--- src/rtl/fifo_status_pkg.sv ---
// -----------------------------------------------------------------------------
// fifo_status_pkg
//   Shared types and reset constants for fifo_status_detector.
//   - level_state_e : occupancy level FSM state (2-bit encoding)
//   - RST_*         : reset values of the registered status flags
// -----------------------------------------------------------------------------
package fifo_status_pkg;

  typedef enum logic [1:0] {
    S_EMPTY   = 2'd0,
    S_PARTIAL = 2'd1,
    S_FULL    = 2'd2
  } level_state_e;

  localparam logic RST_ALMOST_EMPTY = 1'b1;
  localparam logic RST_ALMOST_FULL  = 1'b0;
  localparam logic RST_BECAME       = 1'b0;
  localparam logic RST_ERR          = 1'b0;

endpackage : fifo_status_pkg

--- src/rtl/fifo_status_detector_cell_popcount.sv ---
// -----------------------------------------------------------------------------
// cell_popcount
//   Purely combinational count of set bits in a N_CELLS-wide vector.
//   Ports:
//     bits   in   N_CELLS  vector to count
//     count  out  CNT_W    number of ones in bits
//   The result cannot wrap because N_CELLS < 2**CNT_W.
// -----------------------------------------------------------------------------
module cell_popcount #(
  parameter int N_CELLS = 16,
  parameter int CNT_W   = $clog2(N_CELLS + 1)
) (
  input  logic [N_CELLS-1:0] bits,
  output logic [CNT_W-1:0]   count
);

  // Written as a linear sum for readability; synthesis rebalances it into an
  // adder tree since the operands are independent.
  always_comb begin
    // NOTE: every variable assigned in always_comb gets a default first, so no
    // path through the block can leave it unassigned and infer a latch.
    count = '0;
    for (int i = 0; i < N_CELLS; i++) begin
      count = count + CNT_W'(bits[i]);
    end
  end

endmodule : cell_popcount

--- src/rtl/fifo_status_detector.sv ---
// -----------------------------------------------------------------------------
// fifo_status_detector
//   Registered occupancy status for an N_CELLS-deep cell FIFO, derived from the
//   per-cell empty bits, plus sticky overflow/underflow flags from put/get.
//   Two-stage pipeline: stage 1 samples e_i, stage 2 registers the count and
//   every flag derived from it. Latency e_i -> outputs is 2 cycles.
//
//   Ports:
//     clk           in   1        rising-edge clock
//     reset         in   1        synchronous, active-high reset
//     e_i           in   N_CELLS  per-cell empty bit (1 = cell empty)
//     put_i         in   1        producer write strobe
//     get_i         in   1        consumer read strobe
//     err_clr_i     in   1        clears sticky error flags
//     count_o       out  CNT_W    occupied cell count
//     empty / full  out  1        level FSM in S_EMPTY / S_FULL
//     almost_empty  out  1        low-watermark flag
//     almost_full   out  1        high-watermark flag
//     became_empty  out  1        1-cycle pulse on entry to S_EMPTY
//     became_full   out  1        1-cycle pulse on entry to S_FULL
//     ovf_o / udf_o out  1        sticky overflow / underflow
//
//   Configuration macro: FIFO_STATUS_HYST_EN
//     defined   : watermark flags use HYST cells of hysteresis
//     undefined : watermark flags are plain registered compares (HYST unused)
// -----------------------------------------------------------------------------
module fifo_status_detector
  import fifo_status_pkg::*;
#(
  parameter int N_CELLS  = 16,
  parameter int AE_LEVEL = 2,
  parameter int AF_LEVEL = 14,
  parameter int HYST     = 1,
  parameter int CNT_W    = $clog2(N_CELLS + 1)
) (
  input  logic               clk,
  input  logic               reset,
  input  logic [N_CELLS-1:0] e_i,
  input  logic               put_i,
  input  logic               get_i,
  input  logic               err_clr_i,
  output logic [CNT_W-1:0]   count_o,
  output logic               empty,
  output logic               full,
  output logic               almost_empty,
  output logic               almost_full,
  output logic               became_empty,
  output logic               became_full,
  output logic               ovf_o,
  output logic               udf_o
);

  // Elaboration-time guard against inconsistent parameter sets.
  if (N_CELLS < 2 || AE_LEVEL < 0 || AE_LEVEL >= AF_LEVEL || AF_LEVEL > N_CELLS ||
      HYST < 0 || HYST > AF_LEVEL - AE_LEVEL || CNT_W != $clog2(N_CELLS + 1)) begin : g_param_check
    $error("fifo_status_detector: illegal parameter combination");
  end

  localparam logic [CNT_W-1:0] OCC_FULL = CNT_W'(N_CELLS);
  localparam logic [CNT_W-1:0] AE_Q     = CNT_W'(AE_LEVEL);
  localparam logic [CNT_W-1:0] AF_Q     = CNT_W'(AF_LEVEL);
`ifdef FIFO_STATUS_HYST_EN
  localparam logic [CNT_W-1:0] AF_CLR_Q = CNT_W'(AF_LEVEL - HYST);
  localparam logic [CNT_W-1:0] AE_CLR_Q = CNT_W'(AE_LEVEL + HYST);
`endif

  logic [N_CELLS-1:0] e_q;
  logic [CNT_W-1:0]   occ;
  level_state_e       state_q, state_d;
  logic               ae_d, af_d;
  logic               ovf_set, udf_set;

  // Stage 2 counts occupied cells, i.e. the zeros of the sampled empty vector.
  cell_popcount #(
    .N_CELLS (N_CELLS),
    .CNT_W   (CNT_W)
  ) u_popcount (
    .bits  (~e_q),
    .count (occ)
  );

  // Next level state depends only on the new occupancy.
  always_comb begin
    state_d = S_PARTIAL;
    if (occ == '0)            state_d = S_EMPTY;
    else if (occ == OCC_FULL) state_d = S_FULL;
  end

  always_comb begin
`ifdef FIFO_STATUS_HYST_EN
    // Between the set and clear thresholds each flag holds its last value.
    af_d = almost_full;
    if (occ >= AF_Q)          af_d = 1'b1;
    else if (occ < AF_CLR_Q)  af_d = 1'b0;
    ae_d = almost_empty;
    if (occ <= AE_Q)          ae_d = 1'b1;
    else if (occ > AE_CLR_Q)  ae_d = 1'b0;
`else
    af_d = (occ >= AF_Q);
    ae_d = (occ <= AE_Q);
`endif
  end

  // Simultaneous put and get is a legal pass-through, never an error.
  assign ovf_set = put_i && !get_i && full;
  assign udf_set = get_i && !put_i && empty;

  assign empty = (state_q == S_EMPTY);
  assign full  = (state_q == S_FULL);

  always_ff @(posedge clk) begin
    // NOTE: state registers use non-blocking assignments so every flop samples
    // the pre-edge values, independent of statement order.
    if (reset) begin
      e_q          <= '1;
      count_o      <= '0;
      state_q      <= S_EMPTY;
      almost_empty <= RST_ALMOST_EMPTY;
      almost_full  <= RST_ALMOST_FULL;
      became_empty <= RST_BECAME;
      became_full  <= RST_BECAME;
      ovf_o        <= RST_ERR;
      udf_o        <= RST_ERR;
    end else begin
      e_q          <= e_i;
      count_o      <= occ;
      state_q      <= state_d;
      almost_empty <= ae_d;
      almost_full  <= af_d;
      became_empty <= (state_d == S_EMPTY) && (state_q != S_EMPTY);
      became_full  <= (state_d == S_FULL)  && (state_q != S_FULL);
      // A new error event wins over a clear in the same cycle.
      ovf_o        <= ovf_set || (ovf_o && !err_clr_i);
      udf_o        <= udf_set || (udf_o && !err_clr_i);
    end
  end

endmodule : fifo_status_detector

--- config.mk ---
export PLATFORM = ihp-sg13g2
export DESIGN_NAME = fifo_status_detector
export DESIGN_NICKNAME = d
export VERILOG_FILES = /design/src/rtl/fifo_status_pkg.sv /design/src/rtl/fifo_status_detector_cell_popcount.sv /design/src/rtl/fifo_status_detector.sv
export SDC_FILE = /design/constraint.sdc
export NUM_CORES = 1
export LEC_CHECK = 0
export BUFFER_PORTS_ARGS = -buffer_cell sg13g2_buf_2
export CORE_UTILIZATION = 40
export DETAILED_ROUTE_END_ITERATION = 7
export PLACE_DENSITY = 0.7
export SYNTH_ARGS = -nofsm -noshare
export SYNTH_HDL_FRONTEND = slang
export SYNTH_SLANG_ARGS = --single-unit
--- constraint.sdc ---
create_clock -name clk -period 2.4 [get_ports clk]
set_input_delay 0.48 -clock clk [delete_from_list [all_inputs] [get_ports clk]]
set_output_delay 0.48 -clock clk [all_outputs]
set_load 0.02 [all_outputs]
; Yosys cells after proc, flatten, opt, wreduce, memory -nomap -nowiden
; Index checks and enable logic that the tools add are counted.
; W data, S select, Z words.
[word_totals]
register_bits = 29
inputBits = 21
word_cells = 50
[classes]
n_addsub = 15
n_lt_le_gt_ge = 2
n_eq_ne = 4
muxes = 2
bitwise_logic = 1
reduce_logical = 17
[ops]
columns = cell, count
row1 = $add A5 B1 Y5, 14
row2 = $not A16 Y16, 1
row3 = $logic_and A1 B1 Y1, 8
row4 = $eq A5 B5 Y1 const B, 1
row5 = $ge A5 B4 Y1 const B, 1
row6 = $le A5 B2 Y1 const B, 1
row7 = $logic_not A5 Y1, 1
row8 = $eq A2 B2 Y1 const B, 2
row9 = $logic_not A2 Y1, 2
row10 = $mux W2, 2
row11 = $logic_not A1 Y1, 3
row12 = $add A1 B1 Y2, 1
row13 = $logic_or A1 B1 Y1, 2
row14 = $ne A2 B2 Y1 const B, 1
row15 = $reduce_bool A2 Y1, 1

; Longest topological paths before layout
; Gate-level depths: netlist of run 1.
[depth]
ltp_word = 21
mapped_depth = 13
mapped_depth_nobuf = 11

; Modules after synthesis
; From an unflattened synthesis of run 1, not the netlist that was laid out.
[unflattened]
hier_cells = 201
area_unflattened_um2 = 3080.8
[modules_own_cells]
columns = module, n_inst, cells_per_inst, area_per_inst_um2, seq_area_each_um2
row1 = fifo_status_detector, 1, 87, 1912.4, 1420.7
row2 = cell_popcount, 1, 114, 1168.4, 0.0

; Worst setup path after synthesis of run 1
; No wires, ideal clock.
[synth_path]
path_type = register -> register
startpoint = register e_q[15]
endpoint = register became_empty
setup_time_ns = 0.118
arrival_ns = 1.956
slack_ns = 0.326
path_stages_with_launch = 13
n_path_buf = 1
synth_period_minus_slack_ns = 2.074
path_cell_list = dfrbpq_1 > buf_8 > xnor2_1 > xnor2_1 > xnor2_1 > and2_2 > nand3b_1 > nand4_1 > xnor2_1 > mux2_2 > a221oi_1 > a21oi_1 > and4_1
[synth_between]
elab_chain_cells = 7
[synth_lines]
columns = item, line
row1 = from (decl), fifo_status_detector.sv:67  ; logic [N_CELLS-1:0] e_q;
row2 = from (signal assigned), fifo_status_detector.sv:125  ; e_q <= e_i;
row3 = $not A16 Y16 (*), fifo_status_detector.sv:78  ; .bits (~e_q),
row4 = $add A5 B1 Y5 (*), fifo_status_detector_cell_popcount.sv:24  ; count = count + CNT_W'(bits[i]);
row5 = $eq A5 B5 Y1, fifo_status_detector.sv:86  ; else if (occ == OCC_FULL) state_d = S_FULL;
row6 = $mux W2, fifo_status_detector.sv:86
row7 = $mux W2 (*), fifo_status_detector.sv:85  ; if (occ == '0) state_d = S_EMPTY;
row8 = $logic_not A2 Y1 (*), fifo_status_detector.sv:130  ; became_empty <= (state_d == S_EMPTY) && (state_q != S_EMPTY);
row9 = $logic_and A1 B1 Y1 (*), fifo_status_detector.sv:130
row10 = to (signal assigned), fifo_status_detector.sv:130
row11 = to (decl), fifo_status_detector.sv:47  ; output logic became_empty,
; Mark *: on every way between the ends. The rest lies on a longest branch, timed or not.
; A chain may end at the register's enable or synchronous reset.

; Final worst setup path of run 1
[layout_path]
startpoint = register e_q[0]
endpoint = register state_q[0]
[layout_between]
elab_chain_cells = 19
[layout_lines]
columns = item, line
row1 = $not A16 Y16 (*), fifo_status_detector.sv:78
row2 = $add A1 B1 Y2 (*), fifo_status_detector_cell_popcount.sv:24
row3 = $add A5 B1 Y5 (*) (14 in a row), fifo_status_detector_cell_popcount.sv:24
row4 = $eq A5 B5 Y1, fifo_status_detector.sv:86
row5 = $mux W2, fifo_status_detector.sv:86
row6 = $mux W2 (*), fifo_status_detector.sv:85
row7 = to (signal assigned), fifo_status_detector.sv:127  ; state_q <= state_d;
row8 = to (decl), fifo_status_detector.sv:69  ; level_state_e state_q, state_d;
; Marked as above.

==> qor.yml, run 1 <==
outcome:
  run_status: "finished, final reports clean"
setup_path:
  cp_max_fo: 7
  ff2ff_path_depth: 14
  r2r_slack_ns: 0.23
  cp-startpoint: "e_q[0]$_SDFF_PP1_"
  critPathArrivalTime_ns: 2.23
  crit_path_start_kind: "flip-flop"
  endpoint: "state_q[0]$_SDFF_PP0_"
  regToRegStartpoint: "e_q[0]$_SDFF_PP1_"
  critPathBufInv: 3
  cp.depth: 14
  cp_top_family: "simple AND/OR/NAND/NOR gates"
  worstPathCellList: "xnor2_1, xnor2_1, buf_2, buf_1, nor4_1, nor4_2, nand3_1, and2_1, xnor2_1, buf_8, mux2_2, a221oi_1, a21oi_1, a21oi_1"
  required_ns: 2.46
  crit_type: "reg2reg"
  critPathSlowestCell: "dfrbpq_1"
  crit_path_frequent_cell: "xnor2_1"
  end_kind: "flip-flop"
  r2r_end: "state_q[0]$_SDFF_PP0_"
  cpPeakStageDelay_ns: 0.23
cts:
  insertion_delay_ns: 0.20
  hold_buffers: 0
  cts_sinks: 28
  clk_pin_slew_worst_paths_ns: 0.05
  tritoncts: "done"
  ctsHtreeMaxLevel: 2
  cts_max_path_buffers: 2
  root_buffer: "buf_4"
  cts_buffers: 5
  post-cts-setup-buffers: 0
  ctsResizeCount: 0
global_route:
  first_global_vias: 1579
  grt-ovfl-total: 0
  grt_usage_pct: 4.88
  grt_antenna_before_repair: 0
  grt_pass1_wl_um: 9130
  grt_max_degree: 9
sta:
  setup_viol: 0
  fin_setup_tns_ns: 0
  period_share_pct: 90.3
  drv_fanout: 0
  post-route-min-period_ns: 2.17
  fmax_mhz: 461
  max-slew-margin-rel_pct: 83.2
  drv_slew: 0
  grt_setup_unrepaired: "false"
  final_hold_viol_count: 0
  worst_pin_slew_ns: 0.421
  final.setup_skew_ns: 0.00549
min_path:
  worstHoldPathType: "reg2reg"
pwr:
  p_leak_nw: 283
  cellPowerDensity_nw_per_um2: 323
  ir_drop_uv: 2360
  total_power_w: 0.00131
yosys:
  yosys_warnings: 1
  synth_cell_types: 34
  netlist_instances: 225
  syn_area_per_cell_um2: 15.3
  synth-seq-cells: 28
  syn-cell-area_um2: 3450
  seq_area_frac_synth_pct: 39.8
  synth_top_flop_cell: "dfrbpq_1"
cells_and_area:
  nets: 319
  syn2layout_area_growth_pct: 17.6
  drive_gt1_share_pct: 17.9
  antenna_cells: 0
floorplan:
  die-width_um: 128
  rows: 24
  io_pins: 34
  initial_core_util_pct: 41.2
  core_area_um2: 8360
  taps: 0
  dieArea_um2: 16300
  die_h_um: 128
routing:
  wl_per_cell_um: 18.7
  dr.pass1.iters: 4
  vias_per_cell: 5.42
  drtAntennaViolNets: 0
  vias: 1603
  drc_errors: 0
  routed_wl_um: 5540
  drt_iter0_drc: 111
place:
  post-dp-hpwl_um: 4460
  port_buffers: 33
  gp_congestion: 0.535
run:
  drv_cap: 0
-- routing by layer --
metal	share of wire (%)	GRT usage, %	wire, µm
Metal4	1.6	0	86
Metal3	42	7.47	2330
Metal5	0	0	0
Metal2	56	12.7	3120
-- worst min-delay path, cell delays in order (launching register included) --
cell      delay (ns)
dfrbpq_1        0.19
nand2b_1        0.04
a21oi_1         0.05
-- synthesized netlist by cell type (4+ instances only) --
library cell | instances | area [µm²]
o21ai_1 | 11 | 99.8
inv_1 | 5 | 27.2
nand2b_1 | 10 | 90.7
and2_1 | 12 | 109
nand3_1 | 7 | 63.5
dfrbpq_1 | 28 | 1370
nor3_1 | 6 | 54.4
a21o_1 | 4 | 50.8
or2_1 | 20 | 181
xnor2_1 | 19 | 276
a21oi_1 | 12 | 109
buf_1 | 7 | 50.8
nand2_1 | 12 | 87.1
nor2b_1 | 6 | 54.4
a221oi_1 | 5 | 72.6
nor4_1 | 6 | 65.3
mux2_2 | 8 | 160
nor2_1 | 17 | 123
buf_2 | 4 | 36.3
-- state kept, by name, summed over array words and instances, names as in the netlist --
register      flops
almost_empty      1
udf_o             1
became_empty      1
state_q           1
e_q              16
ovf_o             1
count_o           5
became_full       1
almost_full       1
-- metrics by stage --
step                std cells  util, %  area [µm²]  worst slack, ns  hold slack (ns)
floorplan                 252        -        3640            0.326            0.337
global placement          288     47.1        3940            0.190            0.290
detailed placement        288     47.1        3940           0.0912            0.298
CTS                       293     48.0        4010           0.0643            0.313
global route              296     48.5        4050           0.0642            0.329
finish                    296     48.5        4050            0.232            0.305
-- power breakdown --
part | internal, W | switching, W
Sequential | 0.000669 | 0.0000165
Combinational | 0.000226 | 0.000226
Clock | 0.0000772 | 0.0000951
Total | 0.000972 | 0.000338
-- kinds of logic after synthesis --
family	synth area share [%]
compound gates	11.0
other cells	0.211
mux	5.69
buf+inv	4.00
flops	39.8
xor+xnor	8.43
simple gates	30.9
-- cells in the final DEF, fill, tap and decap left out --
| master | n |
|---|---|
| a21oi_2 | 1 |
| o21ai_1 | 11 |
| nand2_1 | 12 |
| buf_1 | 16 |
| nand2b_1 | 10 |
| a21oi_1 | 12 |
| nor4_2 | 2 |
| or3_1 | 1 |
| or2_1 | 20 |
| mux2_2 | 8 |
| xor2_1 | 1 |
| dfrbpq_1 | 28 |
| nand3b_1 | 3 |
| nand2_2 | 1 |
| and2_1 | 12 |
| nor2_1 | 17 |
| or4_1 | 1 |
| mux2_1 | 2 |
| buf_8 | 1 |
| and4_1 | 3 |
| nor3_1 | 6 |
| a22oi_1 | 3 |
| buf_2 | 34 |
| buf_4 | 5 |
| xnor2_1 | 19 |
| tiehi | 28 |
| nand4_1 | 2 |
| nand3_1 | 7 |
| a221oi_1 | 5 |
| inv_1 | 5 |
| and2_2 | 1 |
| a21o_1 | 4 |
| nor4_1 | 6 |
| nor2b_1 | 6 |
| and3_1 | 3 |
-- area by class of cell --
type | instances | area [µm²]
fill | 525 | 4310
multi-input combinational | 179 | 1930
sequential | 28 | 1370
timing repair buffer | 51 | 448
tie | 28 | 203
clock buffer | 5 | 72.6
inverter | 5 | 27.2
-- worst min path at each step --
stage                     startpoint          endpoint  slack (ns)  depth (start not counted)
finish              udf_o$_SDFF_PP0_  udf_o$_SDFF_PP0_        0.31                          2
CTS                 udf_o$_SDFF_PP0_  udf_o$_SDFF_PP0_        0.31                          2
global placement    ovf_o$_SDFF_PP0_  ovf_o$_SDFF_PP0_        0.29                          2
floorplan           udf_o$_SDFF_PP0_  udf_o$_SDFF_PP0_        0.34                          2
detailed placement  udf_o$_SDFF_PP0_  udf_o$_SDFF_PP0_        0.30                          2
global route        ovf_o$_SDFF_PP0_  ovf_o$_SDFF_PP0_        0.33                          2
Power figures use the tool's default switching activity.
==> inputs of run 2 (changes only) <==
--- a/config.mk
+++ b/config.mk
@@ -8,7 +8,8 @@
 export BUFFER_PORTS_ARGS = -buffer_cell sg13g2_buf_2
 export CORE_UTILIZATION = 40
 export DETAILED_ROUTE_END_ITERATION = 7
-export PLACE_DENSITY = 0.7
+export PLACE_DENSITY = 0.59
 export SYNTH_ARGS = -nofsm -noshare
 export SYNTH_HDL_FRONTEND = slang
+export SYNTH_HIERARCHICAL = 1
 export SYNTH_SLANG_ARGS = --single-unit
==> run 2 against run 1 <==
Core utilization grew 4.3 points. Critical path depth grew 1. Design area down 5.4%. Global-route usage increased by 0.14 points. Non-clock buffer count down 4. Synthesized area decreased by 11%. Combinational power is 25% lower. Sequential cell count is 1 higher. Cell count decreased by 3.4%. Critical endpoint is now almost_empty$_SDFF_PP1_. Largest cell class unchanged.
==> qor.yml, run 2 <==
setup_path:
  ff2ff_path_depth: 15  # +1
  critPathArrivalTime_ns: 2.30  # +0.07 ns
  crit_path_start_kind: "flip-flop"
  crit_type: "reg2reg"
  required_ns: 2.50  # +0.04 ns
  cp_max_fo: 7  # unchanged
  end_kind: "flip-flop"
sta:
  final_hold_viol_count: 0  # unchanged
  drv_slew: 0  # unchanged
  period_share_pct: 92.0  # +1.6 points
  drv_fanout: 0  # unchanged
  setup_viol: 0  # unchanged
  worst_pin_slew_ns: 0.236  # -0.184 ns
  max-slew-margin-rel_pct: 90.6  # +7.4 points
  final.setup_skew_ns: 0.00743  # +0.00194 ns
  fmax_mhz: 453  # -1.8%
  finalWorstSetupSlack_ns: 0.193  # -0.0394 ns
  post-route-min-period_ns: 2.21  # +0.0394 ns
floorplan:
  dieArea_um2: 15100  # -7.7%
  die_h_um: 123  # -4.0%
  io_pins: 34  # unchanged
  die-width_um: 123  # -4.0%
  initial_core_util_pct: 42.4  # +1.2 points
  taps: 0  # unchanged
  rows: 22  # -8.3%
  core_area_um2: 7260  # -13%
cts:
  cts_sinks: 29  # +3.6%
  ctsHtreeMaxLevel: 3  # +1
  hold_buffers: 0  # unchanged
  cts_max_path_buffers: 2  # unchanged
  clk_pin_slew_worst_paths_ns: 0.04  # about the same
  cts_buffers: 9  # +4
  tritoncts: "done"
  root_buffer: "buf_4"
  insertion_delay_ns: 0.22  # +0.02 ns
min_path:
  holdPathStages: 2  # unchanged
  worstHoldPathType: "reg2reg"
cells_and_area:
  largest_reg_flops: 16  # unchanged
  final_cell_mix: "buf_2, dfrbpq_1, tiehi"
  syn2layout_area_growth_pct: 24.4
  largest-register: "e_q"
  fin_cells: 286  # -3.4%
  nets: 306  # -4.1%
  antenna_cells: 0  # unchanged
  drive_gt1_share_pct: 17.5  # -0.42 points
  largest_registers: "e_q x16, count_o x5, state_q x2"
  layout_commonest_cell: "buf_2"
yosys:
  yosysTopAreaCell: "dfrbpq_1"
  yosys_warnings: 4  # +3
  synth_top_area_share_pct: 46.1  # +6.3 points
  synthTopCellsByCount: "dfrbpq_1, or2_1, inv_1"
  syn-cell-area_um2: 3080  # -11%
  netlist_instances: 201  # -11%
  yosys.cell_count.top_type: "dfrbpq_1"
  syn_area_per_cell_um2: 15.3  # about the same
  yosys-top-cells-area: "dfrbpq_1, xnor2_1, or2_1"
  seq_area_frac_synth_pct: 46.1  # +6.3 points
  synth_cell_types: 31  # -8.8%
  synth_top_flop_cell: "dfrbpq_1"
  synth-seq-cells: 29  # +3.6%
routing:
  drt_iter0_drc: 82  # -26%
  vias: 1439  # -10%
  dr.pass1.iters: 4  # unchanged
  drtAntennaViolNets: 0  # unchanged
  drc_errors: 0  # unchanged
  routed_wl_um: 5220  # -5.8%
  wl_per_cell_um: 18.2  # -2.5%
  vias_per_cell: 5.03  # -7.1%
place:
  gp_congestion: 0.469  # -12%
  placedCellCount: 265  # -8.0%
  port_buffers: 33  # unchanged
  post-dp-hpwl_um: 4040  # -9.2%
  place_ws_ns: 0.149  # +0.0576 ns
global_route:
  grt_max_degree: 9  # unchanged
  grt_usage_pct: 5.02  # +0.14 points
  first_global_vias: 1464  # -7.3%
  grt-ovfl-total: 0  # unchanged
  grt_antenna_before_repair: 0  # unchanged
  grt_pass1_wl_um: 8340  # -8.7%
outcome:
  run_status: "finished, final reports clean"
run:
  drv_cap: 0  # unchanged
pwr:
  cellPowerDensity_nw_per_um2: 343  # +6.1%
  ir_drop_uv: 2010  # -15%
  p_leak_nw: 223  # -21%
[run 2: power breakdown]
part	switching, W	internal [W]	total (W)
Combinational	0.000190	0.000151	0.000341
Sequential	0.00000890	0.000704	0.000713
Clock	0.000121	0.000140	0.000262
[run 2: per-layer routing]
| layer | global-route usage (%) | vias to the layer above | wire length [µm] |
|---|---|---|---|
| Metal4 | 0 | 0 | 44 |
| Metal3 | 7.83 | 8 | 2170 |
| Metal1 | - | 833 | - |
| Metal2 | 12.9 | 598 | 3000 |
| Metal5 | 0 | - | 0 |
[run 2: logic make-up after synthesis]
logic type,share of synthesized area [%]
muxes,0.589
buffers and inverters,3.83
and+or+nand+nor,28.7
other,0.236
xor gates and xnor gates,8.48
AOI/OAI and AO/OA,12.1
DFF,46.1
[run 2: worst max-delay path, stage by stage (launching register included)]
cell and delay [ns]:
dfrbpq_1 0.17, inv_1 0.10, xnor2_1 0.12, xnor2_1 0.15, xnor2_1 0.13, xnor2_1 0.17
xnor2_1 0.25, a21oi_1 0.14, nor4_1 0.13, a221oi_1 0.07, buf_2 0.11, buf_1 0.08
nor4_2 0.18, nand2b_1 0.16, inv_1 0.07, nor4_1 0.05
[run 2: area by class of cell]
class | instances | area, µm²
fill | 457 | 3430
multi-input combinational | 150 | 1550
sequential | 29 | 1420
timing repair buffer | 47 | 403
tie | 29 | 210
clock buffer | 9 | 131
inverter | 19 | 103
clock inverter | 3 | 16.3
[run 2: worst paths after layout]
kind	start	end	slack, ns
setup / recovery	e_q[3]$_SDFF_PP1_	almost_empty$_SDFF_PP1_	0.19
hold / removal	ovf_o$_SDFF_PP0_	ovf_o$_SDFF_PP0_	0.30
setup reg to reg	e_q[3]$_SDFF_PP1_	almost_empty$_SDFF_PP1_	0.19
hold reg to reg	ovf_o$_SDFF_PP0_	ovf_o$_SDFF_PP0_	0.30
[run 2: through the flow]
stage          setup TNS, ns  cell area [µm²]  utilization [%]  power (W)  hold WS (ns)
5_1_grt              -0.0255             3830             52.8    0.00139         0.334
3_5_place_dp               0             3610             49.6    0.00104         0.299
3_3_place_gp               0             3610             49.6    0.00104         0.295
2_1_floorplan              0             3280                -   0.000959         0.337
6_report                   0             3830             52.8    0.00132         0.301
4_1_cts                    0             3750             51.6    0.00131         0.310
[run 2: what timing repair did]
action	in CTS	in global routing
setup endpoints to repair	0	6
gates resized for setup	0	2
setup buffers	0	9
==> inputs of run 3 (changes only) <==
==> constraint.sdc (replaced) <==
create_clock -name clk -period 2.4 [get_ports clk]
set_input_delay 0 -clock clk [delete_from_list [all_inputs] [get_ports clk]]
set_output_delay 0 -clock clk [all_outputs]
set_load 0.02 [all_outputs]
==> run 3 against run 2 <==
First-iteration DRC count is 22% higher. Clock skew about the same. Core utilization rose by 4.8 points. Critical endpoint is now became_full$_SDFF_PP0_. Largest power group unchanged.
==> qor.yml, run 3 (same netlist as run 2, synthesis figures left out) <==
outcome:
  run_status: "finished, final reports clean"
cts:
  tritoncts: "done"
  cts_max_path_buffers: 2  # unchanged
  insertion_delay_ns: 0.22  # about the same
  clk_pin_slew_worst_paths_ns: 0.04  # about the same
  ctsHtreeMaxLevel: 3  # unchanged
  root_buffer: "buf_4"
  cts_buffers: 9  # unchanged
  cts_sinks: 29  # unchanged
routing:
  wl_per_cell_um: 18.0  # -1.3%
  dr.pass1.iters: 4  # unchanged
  drtAntennaViolNets: 0  # unchanged
  drt_iter0_drc: 100  # +22%
  drc_errors: 0  # unchanged
  vias_per_cell: 4.93  # -2.0%
  vias: 1513  # +5.1%
  routed_wl_um: 5530  # +5.9%
global_route:
  grt_antenna_before_repair: 0  # unchanged
  grt_usage_pct: 5.38  # +0.36 points
  first_global_vias: 1585  # +8.3%
  grt_pass1_wl_um: 9040  # +8.4%
  grt_max_degree: 9  # unchanged
  grt-ovfl-total: 0  # unchanged
sta:
  worst_pin_slew_ns: 0.236  # +0.000204 ns
  max-slew-margin-rel_pct: 90.6  # about the same
  final_hold_viol_count: 0  # unchanged
  final.setup_skew_ns: 0.00780  # +0.000375 ns
  fmax_mhz: 458  # +1.2%
  period_share_pct: 90.9  # -1.1 points
  grt_setup_unrepaired: "false"
  setup_viol: 0  # unchanged
  drv_fanout: 0  # unchanged
  post-route-min-period_ns: 2.18  # -0.0259 ns
  fin_setup_tns_ns: 0  # unchanged
  drv_slew: 0  # unchanged
cells_and_area:
  syn2layout_area_growth_pct: 35.9
  fin_cells: 307  # +7.3%
  final-seq-area_um2: 1420  # unchanged
  layout_commonest_cell: "buf_2"
  largest-register: "e_q"
  final_cell_mix: "buf_2, dfrbpq_1, tiehi"
  largest_registers: "e_q x16, count_o x5, state_q x2"
  antenna_cells: 0  # unchanged
  fill_cells: 425  # -7.0%
  nets: 327  # +6.9%
  largest_reg_flops: 16  # unchanged
  multi_input_area_um2: 1550  # unchanged
  drive_gt1_share_pct: 16.3  # -1.2 points
setup_path:
  crit_type: "reg2reg"
  cp_max_fo: 7  # unchanged
  required_ns: 2.50  # about the same
  crit_path_frequent_cell: "xnor2_1"
  end_kind: "flip-flop"
  critPathSlowestCell: "or4_1"
  cpPeakStageDelay_ns: 0.29  # +0.04 ns
  crit_path_start_kind: "flip-flop"
  cp_top_family: "XOR/XNOR gates"
  worstPathCellList: "inv_1, xnor2_1, xnor2_1, xnor2_1, xnor2_1, xnor2_1, a21oi_1, nor4_1, a221oi_1, buf_2, xor2_1, or4_1, nor3_2"
  critPathBufInv: 2  # -2
  critPathArrivalTime_ns: 2.28  # -0.02 ns
floorplan:
  initial_core_util_pct: 42.4  # unchanged
  dieArea_um2: 15100  # unchanged
  io_pins: 34  # unchanged
  die-width_um: 123  # unchanged
  die_h_um: 123  # unchanged
  core_area_um2: 7260  # unchanged
  rows: 22  # unchanged
  taps: 0  # unchanged
place:
  port_buffers: 33  # unchanged
  post-dp-hpwl_um: 4040  # unchanged
  gp_congestion: 0.469  # unchanged
  placedCellCount: 265  # unchanged
min_path:
  worstHoldPathType: "in2reg"
pwr:
  p_leak_nw: 211  # -5.5%
  total_power_w: 0.00134  # +1.6%
  cellPowerDensity_nw_per_um2: 319  # -6.9%
  ir_drop_uv: 3200  # +59%
run:
  drv_cap: 0  # unchanged
-- run 3: repair_timing --
| action | 4_1_cts | 5_1_grt |
|---|---|---|
| hold buffers | 22 | 0 |
| resized for setup | 0 | 2 |
| setup buffers | 0 | 8 |
| hold endpoints to repair | 20 | 0 |
| endpoints found under the setup margin | 0 | 6 |
-- run 3: layout make-up --
class | count | share of cell area, %
clock inverters | 3 | 0.390
multi-input cells | 150 | 37.0
clock buffers | 9 | 3.12
inverters | 19 | 2.47
tie cells | 29 | 5.03
flip-flops and latches | 29 | 33.9
repair buffers | 68 | 18.0
-- run 3: power by group --
part / internal, W / switching, W
Combinational: 0.000170 / 0.000192
Sequential: 0.000704 / 0.00000899
Clock: 0.000140 / 0.000122
-- run 3: worst paths after layout --
path	endpoint	cells after the start	slack [ns]	start
worst max register to register	became_full$_SDFF_PP0_	13	0.22	e_q[3]$_SDFF_PP1_
worst max-delay path	became_full$_SDFF_PP0_	13	0.22	e_q[3]$_SDFF_PP1_
worst min register to register	became_full$_SDFF_PP0_	2	0.35	state_q[0]$_SDFF_PP0_
worst min-delay path	e_q[7]$_SDFF_PP1_	3	0.30	e_i[7]
-- run 3: worst register-to-register path: cells and delay by family (launching register included) --
family / cells / stage delay (ns)
AND/OR/NAND/NOR: 3 / 0.52
buffers and inverters: 2 / 0.22
XOR/XNOR: 6 / 0.94
AO/OA/AOI/OAI: 2 / 0.21
flip-flops: 1 / 0.17
-- run 3: per-layer routing --
| layer | vias to the layer above | global-route usage, % | wire length [µm] |
|---|---|---|---|
| Metal5 | - | 0 | 0 |
| Metal4 | 0 | 0 | 28 |
| Metal3 | 4 | 8.27 | 2220 |
| Metal2 | 634 | 14.0 | 3270 |
| Metal1 | 875 | - | - |
-- run 3: metrics by stage --
stage	worst slack [ns]	util, %	hold slack [ns]	instance area, µm²
floorplan	0.368	-	0.0602	3280
global placement	0.206	49.6	0.155	3610
detailed placement	0.149	49.6	0.153	3610
CTS	0.126	56.6	0.281	4110
global route	0.0339	57.6	0.277	4190
finish	0.219	57.6	0.296	4190
